==> config.mk <==
export PLATFORM = asap7
export DESIGN_NAME = vend_credit_ctrl
export DESIGN_NICKNAME = d
export VERILOG_FILES = /design/src/rtl/vend_credit_ctrl.sv
export SDC_FILE = /design/constraint.sdc
export NUM_CORES = 1
export LEC_CHECK = 0
export BUFFER_PORTS_ARGS = -buffer_cell BUFx4_ASAP7_75t_R
export CAP_MARGIN = 40
export CORE_MARGIN = 2
export CORE_UTILIZATION = 60
export CORNER = TC
export CTS_CLUSTER_DIAMETER = 15
export CTS_CLUSTER_SIZE = 40
export DETAILED_ROUTE_END_ITERATION = 12
export PLACE_DENSITY = 0.88
export SETUP_SLACK_MARGIN = 15.0
export SYNTH_ARGS = -nofsm -noshare
export SYNTH_HDL_FRONTEND = slang
export SYNTH_SLANG_ARGS = --single-unit
==> constraint.sdc <==
# times in ps, capacitances in fF
create_clock -name clk -period 530 [get_ports clk]
set_input_delay 106 -clock clk [delete_from_list [all_inputs] [get_ports clk]]
set_output_delay 106 -clock clk [all_outputs]
set_load 2 [all_outputs]
==> src/rtl/vend_credit_ctrl.sv <==
// Credit-accumulating vending controller: takes 5/10-unit coins, accepts a priced
// selection, runs the dispenser req/ack handshake and refunds change as 5-unit pulses.
module vend_credit_ctrl #(
  parameter int unsigned MAX_CREDIT = 30,
  parameter int unsigned TIMEOUT    = 200
) (
  input  logic       clk,
  input  logic       rst,
  input  logic [1:0] coin_in,
  input  logic       sel_valid,
  input  logic [1:0] sel,
  input  logic       cancel,
  input  logic       vend_ack,
  output logic       vend_req,
  output logic [1:0] vend_item,
  output logic       chg_pulse,
  output logic [5:0] credit,
  output logic       coin_reject,
  output logic       short_credit,
  output logic       busy
);

  typedef enum logic [1:0] {
    IDLE   = 2'd0,
    CREDIT = 2'd1,
    VEND   = 2'd2,
    CHANGE = 2'd3
  } state_t;

  localparam int unsigned TW       = (TIMEOUT < 2) ? 1 : $clog2(TIMEOUT + 1);
  localparam logic [6:0]  MAX_C    = 7'(MAX_CREDIT);
  localparam logic [TW-1:0] TMO_LAST = TW'(TIMEOUT - 1);
  localparam logic [5:0]  COIN_UNIT = 6'd5;

  state_t        state;
  logic [TW-1:0] tmo_cnt;

  logic [5:0] coin_val;
  logic       coin_present;
  logic       coin_fits;
  logic [5:0] price;
  logic       price_ok;
  logic       tmo_expired;

  always_comb begin
    coin_val     = '0;
    coin_present = 1'b0;
    case (coin_in)
      2'b01: begin
        coin_val     = 6'd5;
        coin_present = 1'b1;
      end
      2'b10: begin
        coin_val     = 6'd10;
        coin_present = 1'b1;
      end
      default: begin
        coin_val     = '0;
        coin_present = 1'b0;
      end
    endcase
    coin_fits = ({1'b0, credit} + {1'b0, coin_val}) <= MAX_C;

    case (sel)
      2'd0:    price = 6'd5;
      2'd1:    price = 6'd10;
      2'd2:    price = 6'd15;
      default: price = 6'd20;
    endcase
    price_ok    = credit >= price;
    tmo_expired = tmo_cnt == TMO_LAST;
  end

  always_ff @(posedge clk) begin
    if (rst) begin
      state        <= IDLE;
      tmo_cnt      <= '0;
      credit       <= '0;
      vend_req     <= 1'b0;
      vend_item    <= '0;
      chg_pulse    <= 1'b0;
      coin_reject  <= 1'b0;
      short_credit <= 1'b0;
      busy         <= 1'b0;
    end else begin
      coin_reject  <= 1'b0;
      short_credit <= 1'b0;
      chg_pulse    <= 1'b0;

      case (state)
        IDLE: begin
          if (coin_present) begin
            if (coin_fits) begin
              credit  <= credit + coin_val;
              tmo_cnt <= '0;
              state   <= CREDIT;
            end else begin
              coin_reject <= 1'b1;
            end
          end
          if (sel_valid) short_credit <= 1'b1;
        end

        // Priority cancel > coin > selection; every cycle without an accepted
        // coin or selection advances the inactivity counter.
        CREDIT: begin
          if (cancel) begin
            coin_reject <= coin_present;
            tmo_cnt     <= '0;
            chg_pulse   <= 1'b1;
            credit      <= credit - COIN_UNIT;
            busy        <= 1'b1;
            state       <= CHANGE;
          end else if (coin_present && coin_fits) begin
            credit  <= credit + coin_val;
            tmo_cnt <= '0;
          end else if (sel_valid && !coin_present && price_ok) begin
            credit    <= credit - price;
            vend_item <= sel;
            vend_req  <= 1'b1;
            busy      <= 1'b1;
            tmo_cnt   <= '0;
            state     <= VEND;
          end else begin
            if (coin_present) coin_reject <= 1'b1;
            else if (sel_valid) short_credit <= 1'b1;
            if (tmo_expired) begin
              tmo_cnt   <= '0;
              chg_pulse <= 1'b1;
              credit    <= credit - COIN_UNIT;
              busy      <= 1'b1;
              state     <= CHANGE;
            end else begin
              tmo_cnt <= tmo_cnt + 1'b1;
            end
          end
        end

        VEND: begin
          coin_reject <= coin_present;
          if (vend_ack) begin
            vend_req  <= 1'b0;
            vend_item <= '0;
            if (credit != '0) begin
              chg_pulse <= 1'b1;
              credit    <= credit - COIN_UNIT;
              state     <= CHANGE;
            end else begin
              busy  <= 1'b0;
              state <= IDLE;
            end
          end
        end

        // Credit drops together with each visible pulse, so the low cycle after
        // the pulse that reaches zero is the last CHANGE cycle.
        CHANGE: begin
          coin_reject <= coin_present;
          if (chg_pulse) begin
            if (credit == '0) begin
              busy  <= 1'b0;
              state <= IDLE;
            end
          end else begin
            chg_pulse <= 1'b1;
            credit    <= credit - COIN_UNIT;
          end
        end

        default: begin
          busy  <= 1'b0;
          state <= IDLE;
        end
      endcase
    end
  end

endmodule

==> results of run 1 <==
## power by group through the flow
stage                     logic, mW  clock network [mW]  registers (mW)
final                         0.222              0.0302          0.0936
after detailed placement      0.220                   0          0.0955
after global placement        0.218                   0          0.0955
after global routing          0.230              0.0315          0.0946
after CTS                     0.221              0.0300          0.0931
after floorplan               0.216                   0          0.0798
## per-stage QoR
step | std cells | hold slack [ps] | power, mW
6_report | 330 | 65.1 | 0.346
5_1_grt | 330 | 68.4 | 0.356
4_1_cts | 330 | 64.8 | 0.344
3_5_place_dp | 326 | 65.9 | 0.316
3_3_place_gp | 326 | 65.3 | 0.314
2_1_floorplan | 266 | 63.5 | 0.296
## cell type report
class,instances,area (µm²)
clock buffer,4,0.423
fill,284,16.5
inverter,30,1.34
multi-input combinational,199,21.3
sequential,23,6.71
tap,52,1.52
timing repair buffer,22,2.23
## cells by family after synthesis
group	count (synthesis)	share of synthesized area, %
AO/OA/AOI/OAI	79	29.3
XOR/XNOR	19	9.87
buffers and inverters	44	9.64
AND/OR/NAND/NOR	100	28.9
adder cells (fa/ha/maj)	1	0.658
flip-flops	23	21.6
## layout by cell type (no fill, tap or decap), types with 2 or more instances in the layout
cell type   n
AOI21x1     6
AO21x1     25
DFFHQNx1   23
AND5x1      2
OR4x1       4
BUFx2       3
AO32x1      7
AND2x2     16
OA211x2     8
AND3x1     17
OR2x2       7
OAI21x1     6
NAND2x1    18
AO221x1     2
INVx2       2
XNOR2x2    17
INVx1      28
OR3x1      20
AOI221x1    2
OA21x2     14
BUFx4      21
OR5x1       2
NOR2x1     12
AO31x2      2
## Yosys cell counts, drive strengths merged
cell type	n	area, µm²
OA211	8	0.933
OAI22	1	0.146
DFFHQN	23	6.71
NAND2	18	1.57
OR5	2	0.233
BUF	14	1.65
AND4	1	0.102
AO21	25	2.19
AOI211	1	0.175
AOI21	6	0.700
OR4	5	0.525
AND2	16	1.40
NOR2	12	1.05
AO222	1	0.175
AND3	17	1.49
AND5	2	0.233
XNOR2	18	2.90
AOI22	1	0.146
AO22	1	0.131
AO31	2	0.467
AO221	3	0.452
OR3	20	1.75
INV	30	1.34
FA	1	0.204
AO32	7	0.816
XOR2	1	0.160
OAI21	6	0.700
OA21	14	1.43
OR2	7	0.612
AOI221	2	0.408
OA31	1	0.219
## critical path, cell delays in order (launching register included)
cell      delay (ps)
DFFHQNx1          95
INVx1             49
FAx1              63
OA21x2            38
OA21x2            21
OA211x2           27
XNOR2x2           35
AND2x2            19
AO21x1            22
AO222x2           39
AO32x1            30
## flip-flops by register name, summed over array words and instances (netlist names), 2 cells and up
| signal | flops |
|---|---|
| state | 2 |
| tmo_cnt | 8 |
| credit | 6 |
| vend_item | 2 |
## routing by layer
metal	wire length [µm]	vias to the layer above	GRT usage [%]	share of wire, %
M3	301	168	12.1	50
M5	16	0	1.66	2.6
M1	-	955	-	-
M7	0	-	0	0
M6	0	0	0	0
M2	220	1286	13.0	36
M4	67	13	1.16	11
## worst paths after layout
check / startpoint / endpoint / cells past startpoint
worst min register to register: vend_item[1] / vend_item[1] / 2
worst min-delay path: vend_item[1] / vend_item[1] / 2
worst max-delay path: credit[1] / credit[4] / 10
worst max register to register: credit[1] / credit[4] / 10
==> out/qor.yml, run 1 <==
sta:
  rsz0062_at_grt: "false"
  clock-skew-final_ps: 5.14
  finalHoldViolCount: 0
  tns_ps: 0
  min_period_ps: 440
  relSlewSlack_pct: 64.6
  drv_slew: 0
  setup_viol: 0
  worst_pin_slew_ps: 113
  fmax_mhz: 2270
  timing.final.ws_setup_ps: 89.8
  finalCritPeriodShare_pct: 83.1
clock_network:
  cts-resized-gates: 0
  path_clk_slew_ps: 42
  hold_buffers: 0
  cts_max_level: 1
  clk_latency_ps: 51
  cts_setup_buffers: 0
  clk_path_buf_depth: 2
  cts_tree: "done"
  clkSinkCount: 23
  cts_buffers: 3
  cts_root_buf: "BUFx2"
detailed_routing:
  postRouteAntennaNets: 0
  drc: 0
  routedWlPerCell_um: 1.83
  drt_iter0_drc: 81
  drt-total-wl_um: 605
  via_per_inst: 7.34
  routed-via-count: 2422
  dr.pass1.iters: 4
grt:
  grt_pass1_wl_um: 983
  grt_pass1_vias: 2168
  overflow: 0
  grt_max_degree: 21
  grt_usage_pct: 5.82
pwr:
  comb_power_share_pct: 64.2
  vdd_drop_max_v: 0.00235
  cell_internal_pwr_mw: 0.193
  swShare_pct: 44.2
  p_clk_share_pct: 8.7
  leakagePower_nw: 28.9
  power_density_nw_per_um2: 10300
  seqPwrFrac_pct: 27.1
  p_sw_mw: 0.153
yosys:
  synth_cell_types: 38
  yosys_warnings: 1
  ys_ff_latch: 23
  synth_nets: 276
  syn-cell-area_um2: 31.0
  avgSynthCellArea_um2: 0.117
  syn_inst: 266
  seq_area_frac_synth_pct: 21.6
place:
  dp_hpwl_um: 469
  place_area_um2: 33.1
  place_congestion: 0.534
  port_buffers: 21
  pre_cts_ws_ps: 59.7
setup_path:
  critPathCaptureType: "flop"
  critical_path_class: "flop to flop"
  crit_path_max_fanout: 10
  startpoint_type: "flop"
  r2r_setup_slack_ps: 90
  worstPathArrival_ps: 491
  required_ps: 581
die:
  die-area_um2: 125
  start_util_pct: 62.0
  die_w_um: 11.2
  core_area_um2: 50.0
  die_h_um: 11.2
  fp-row-count: 26
  ios: 22
hold_path:
  hp-class: "flop to flop"
final_layout:
  area.growth.synth_to_final_pct: 8.13
  drive_gt1_share_pct: 34.9
  nets: 289
  fin_area_um2: 33.5
  fin_util_pct: 67.0
  diodes: 0
run_status:
  status: "completed"
run:
  drv_cap: 0
(Power assumes the default switching activity.)
==> run 2: changes to the inputs <==
ABC_AREA = 1   (was not set)
CORE_UTILIZATION = 55   (was 60)
PLACE_DENSITY = 0.85   (was 0.88)
clock period = 400 ps   (was 530 ps; I/O delays follow)
==> run 2 against run 1 <==
  * Die area is 16% higher
  * Sequential share of layout area is 3.3 points lower
  * Via count is 9.4% higher
  * Final cell count is 22% higher
  * Largest power group unchanged
==> out/qor.yml, run 2 <==
grt:
  grt_pass1_wl_um: 1150
  grt_max_degree: 15
  grt_pass1_vias: 2495
  overflow: 0
  grt_usage_pct: 5.79
clock_network:
  path_clk_slew_ps: 46
  clkSinkCount: 23
  cts_root_buf: "BUFx2"
  cts_tree: "done"
  clk_latency_ps: 52
  cts_buffers: 3
  clk_path_buf_depth: 2
  cts_setup_buffers: 0
  cts_max_level: 1
setup_path:
  critPathCaptureType: "flop"
  required_ps: 438
  startpoint_type: "flop"
  cp_common_cell: "OAI21x1"
  slowest_stage: "DFFHQNx2"
  crit_path_max_fanout: 7
  critical-path-max-stage-delay_ps: 82
  crit_chain: "INVx2 -> AOI21x1 -> NOR2x1 -> NAND2x1 -> OAI21x1 -> XOR2x2 -> OAI21x1 -> OAI21x1 -> BUFx3 -> OR3x1 -> AOI21x1"
  worstPathArrival_ps: 402
  critical_path_class: "flop to flop"
run:
  drv_cap: 0
detailed_routing:
  routed-via-count: 2650
  via_per_inst: 6.59
  routedWlPerCell_um: 1.74
  dr.pass1.iters: 3
  drt-total-wl_um: 698
  routed-wl-m3_um: 355
  wl_m4_um: 61
  drt_iter0_drc: 37
  wl_m2_um: 266
  postRouteAntennaNets: 0
  drc: 0
yosys:
  synth_flop_cell: "DFFHQNx1"
  ys_ff_latch: 23
  avgSynthCellArea_um2: 0.113
  synth_nets: 325
  synthTopCellsByCount: "INVx1, NOR2x1, NAND2x1, AOI21x1, OAI21x1"
  syn_inst: 315
  synth-simple-area-share_pct: 33.9
  synth_top_area_share_pct: 18.8
  syn-cell-area_um2: 35.6
  yosys.area.top_type: "DFFHQNx1"
  yosys_warnings: 1
  synth-adder-area-share_pct: 0.941
  seq_area_frac_synth_pct: 18.8
  async_reset_ff_share_pct: 0
  synth-compound-area-share_pct: 26.5
  synth_cell_types: 38
  synthXorXnorAreaFrac_pct: 9.50
  synth_area_leaders: "DFFHQNx1, NOR2x1, AOI21x1"
  synth_comb_area_leader: "simple AND/OR/NAND/NOR gates"
final_layout:
  area.growth.synth_to_final_pct: 13.3
  regMostFlops: "tmo_cnt"
  seqCellArea_um2: 6.74
  largest_register_ffs: 8
  fin_area_um2: 40.4
  top_regs: "tmo_cnt x8, credit x6"
  drive_gt1_share_pct: 30.8
  multiInputGateArea_um2: 25.2
  final_cell_mix: "INVx1, NOR2x1, NAND2x1"
  diodes: 0
  nets: 355
  nFillCells: 329
pwr:
  vdd_drop_max_v: 0.00378
  power.total_mw: 0.592
  power_density_nw_per_um2: 14700
  leakagePower_nw: 34.9
place:
  pre_cts_ws_ps: 0.433
  place_congestion: 0.568
  place_area_um2: 39.7
  port_buffers: 21
  dp_hpwl_um: 586
die:
  core_area_um2: 62.6
  ios: 22
  die-area_um2: 145
  start_util_pct: 56.9
  die_h_um: 12.0
  fp-row-count: 29
  die_w_um: 12.0
sta:
  tns_ps: 0
  clock-skew-final_ps: 5.19
  relSlewSlack_pct: 61.9
  fmax_mhz: 2750
  rsz0062_at_grt: "false"
  drv_slew: 0
  timing.final.ws_setup_ps: 36.0
  worst_pin_slew_ps: 122
  finalCritPeriodShare_pct: 91.0
  finalHoldViolCount: 0
  min_period_ps: 364
  setup_viol: 0
run_status:
  status: "completed"
hold_path:
  hp-class: "input pin to flop"
-- run 2: where the power goes --
group | switching, mW | leakage (nW) | internal [mW]
clock network | 0.0245 | 0.921 | 0.0325
registers | 0.0225 | 5.21 | 0.0934
logic | 0.240 | 28.8 | 0.179
-- run 2: through the flow --
| step | std cells | hold WS (ps) | utilization (%) |
|---|---|---|---|
| floorplan | 315 | 70.1 | - |
| global placement | 398 | 63.6 | 63.4 |
| detailed placement | 398 | 64.7 | 63.4 |
| CTS | 402 | 50.8 | 64.5 |
| global route | 402 | 48.8 | 64.5 |
| finish | 402 | 49.0 | 64.5 |
-- run 2: cell type report --
type / count / share of cell area (%)
clock buffers: 4 / 1.63
inverters: 49 / 5.85
multi-input cells: 230 / 62.5
flip-flops and latches: 23 / 16.7
well taps: 58 / 4.19
repair buffers: 38 / 9.14
-- run 2: kinds of logic (layout without fill, tap and decap cells) --
group / after synthesis / after routing
AO/OA/AOI/OAI: 82 / 82
XOR/XNOR: 21 / 21
adder cells (fa/ha/maj): 2 / 2
buffers and inverters: 62 / 91
flip-flops: 23 / 23
AND/OR/NAND/NOR: 125 / 125
-- run 2: worst paths after layout --
check                                from    endpoint  slack (ps)  depth (start not counted)
worst max-delay path            credit[2]  tmo_cnt[4]          36                         11
worst min-delay path                  rst        busy          49                          2
worst max register to register  credit[2]  tmo_cnt[4]          36                         11
worst min register to register       busy        busy          64                          3
-- run 2: repair_timing --
action	4_1_cts	5_1_grt
hold buffers	0	0
hold endpoints to repair	0	0
gates resized for setup	0	2
endpoints found under the setup margin	0	4
-- run 2: worst max-delay path: cells and delay by family, from the launching register on --
family	cells	cell delay (ps)
AO/OA/AOI/OAI	5	113
XOR/XNOR	1	34
buffers and inverters	2	58
flip-flops	1	82
AND/OR/NAND/NOR	3	61
-- run 2: per-layer routing --
layer	global-route usage [%]	part of all wire [%]
M2	12.8	38
M3	12.4	51
M4	1.32	8.7
M5	1.14	2.1
M6	0	0
M7	0	0
==> run 3: changes to the inputs <==
CORE_MARGIN = not set   (was 2)
SETUP_SLACK_MARGIN = 50.0   (was 15.0)
==> run 3 against run 2 <==
  * Register-to-register slack better by 10 ps
  * First-iteration DRC count up 97%
  * Power increased by 4.8%
  * Cell area grew 4.2%
  * Maximum frequency up 2.9%
  * Combinational power rose by 8.1%
  * Largest cell class unchanged
  * Non-clock buffer count grew 13
  * Critical path depth increased by 1
==> out/qor.yml, run 3 (synthesis results as in run 2) <==
final_layout:
  layout.cells.non_filler: 415
  regMostFlops: "tmo_cnt"
  drive_gt1_share_pct: 35.6
  final_common_cell: "NOR2x1"
  area.growth.synth_to_final_pct: 18.1
  top_regs: "tmo_cnt x8, credit x6"
  final_cell_mix: "NOR2x1, INVx1, AOI21x1, OAI21x1"
  fin_util_pct: 67.2
  diodes: 0
  nFillCells: 324
  largest_register_ffs: 8
  fin_area_um2: 42.1
  nets: 368
clock_network:
  cts_buffers: 3
  cts_max_level: 1
  hold_buffers: 0
  clkSinkCount: 23
  clk_path_buf_depth: 2
  path_clk_slew_ps: 47
  cts_root_buf: "BUFx2"
  clk_latency_ps: 52
  cts_tree: "done"
setup_path:
  r2r_setup_slack_ps: 46
  r2r_cells: 12
  critPathCapture: "tmo_cnt[0]"
  required_ps: 439
  startpoint_type: "flop"
  critPathCaptureType: "flop"
  r2r_start: "credit[2]"
  crit_path_max_fanout: 8
  critical_path_class: "flop to flop"
  worstPathArrival_ps: 393
  r2r_end: "tmo_cnt[0]"
  crit_path_start: "credit[2]"
die:
  ios: 22
  die-area_um2: 101
  die_w_um: 10.0
  die_h_um: 10.0
  fp-row-count: 29
  start_util_pct: 56.9
  core_area_um2: 62.6
detailed_routing:
  routedWlPerCell_um: 1.70
  dr.pass1.iters: 3
  drt_iter0_drc: 73
  via_per_inst: 6.52
  drt-total-wl_um: 706
  drc: 0
  postRouteAntennaNets: 0
  routed-via-count: 2704
run:
  drv_cap: 0
pwr:
  cell_internal_pwr_mw: 0.322
  leakagePower_nw: 37.8
  p_sw_mw: 0.299
  comb_power_share_pct: 73.0
  swShare_pct: 48.1
  p_clk_share_pct: 9.1
  seqPwrFrac_pct: 17.9
  vdd_drop_max_v: 0.00358
  power_density_nw_per_um2: 14700
place:
  dp_hpwl_um: 553
  place_area_um2: 39.5
  place_congestion: 0.541
  port_buffers: 21
  dp_cells: 395
  pre_cts_ws_ps: 3.49
hold_path:
  hp-class: "input pin to flop"
sta:
  fmax_mhz: 2830
  drv_slew: 0
  finalCritPeriodShare_pct: 88.5
  worst_pin_slew_ps: 123
  timing.final.ws_setup_ps: 46.2
  relSlewSlack_pct: 61.5
  rsz0062_at_grt: "true"
  tns_ps: 0
  finalHoldViolCount: 0
  clock-skew-final_ps: 5.81
  setup_viol: 0
  min_period_ps: 354
grt:
  overflow: 0
  grt_max_degree: 15
  grt_pass1_wl_um: 1140
  grt_usage_pct: 8.77
  grt_pass1_vias: 2493
run_status:
  status: "completed"
## run 3: critical path: stages, from the launching register on
cell and delay, ps:
DFFHQNx1 71, BUFx3 27, NOR3x1 18, NOR2x1 19, NAND2x1 15, OAI21x1 19, XOR2x2 42, AOI21x1 22
NAND2x2 24, AO21x1 25, BUFx6f 27, OAI21x1 14, NOR2x1 15
## run 3: how the worst min path moves through the flow
stage / start / to / slack [ps] / depth (start not counted)
2_1_floorplan: busy / busy / 70 / 3
3_3_place_gp: busy / busy / 65 / 3
3_5_place_dp: busy / busy / 65 / 3
4_1_cts: rst / busy / 50 / 2
5_1_grt: rst / busy / 49 / 2
6_report: rst / busy / 49 / 2
## run 3: metrics by stage
| stage | total power [mW] | hold slack, ps |
|---|---|---|
| after global placement | 0.527 | 65.2 |
| after floorplan | 0.470 | 70.1 |
| after global routing | 0.641 | 48.6 |
| final | 0.620 | 49.2 |
| after detailed placement | 0.531 | 64.9 |
| after CTS | 0.606 | 49.7 |
## run 3: per-layer routing
layer	global-route usage, %	wire [µm]
M7	0	0
M6	0	0
M5	1.87	14
M4	1.84	68
M3	18.5	358
M2	19.9	265
## run 3: power by group through the flow
stage          Combinational, mW  Sequential, mW  Clock (mW)
3_5_place_dp               0.413           0.118           0
2_1_floorplan              0.364           0.106           0
5_1_grt                    0.470           0.112      0.0583
3_3_place_gp               0.409           0.118           0
4_1_cts                    0.439           0.111      0.0563
6_report                   0.453           0.111      0.0566
## run 3: layout make-up
type	count	area [µm²]	share of cell area (%)
well taps	58	1.69	4.02
multi-input cells	230	25.6	60.8
inverters	49	2.43	5.79
flip-flops and latches	23	6.74	16.0
clock buffers	4	0.656	1.56
repair buffers	51	4.97	11.8
## run 3: timing repair
item,in CTS,in global routing
pin swaps,5,14
gates resized for setup,2,7
cloned,0,0
setup buffers,11,5
setup endpoints to repair,17,16
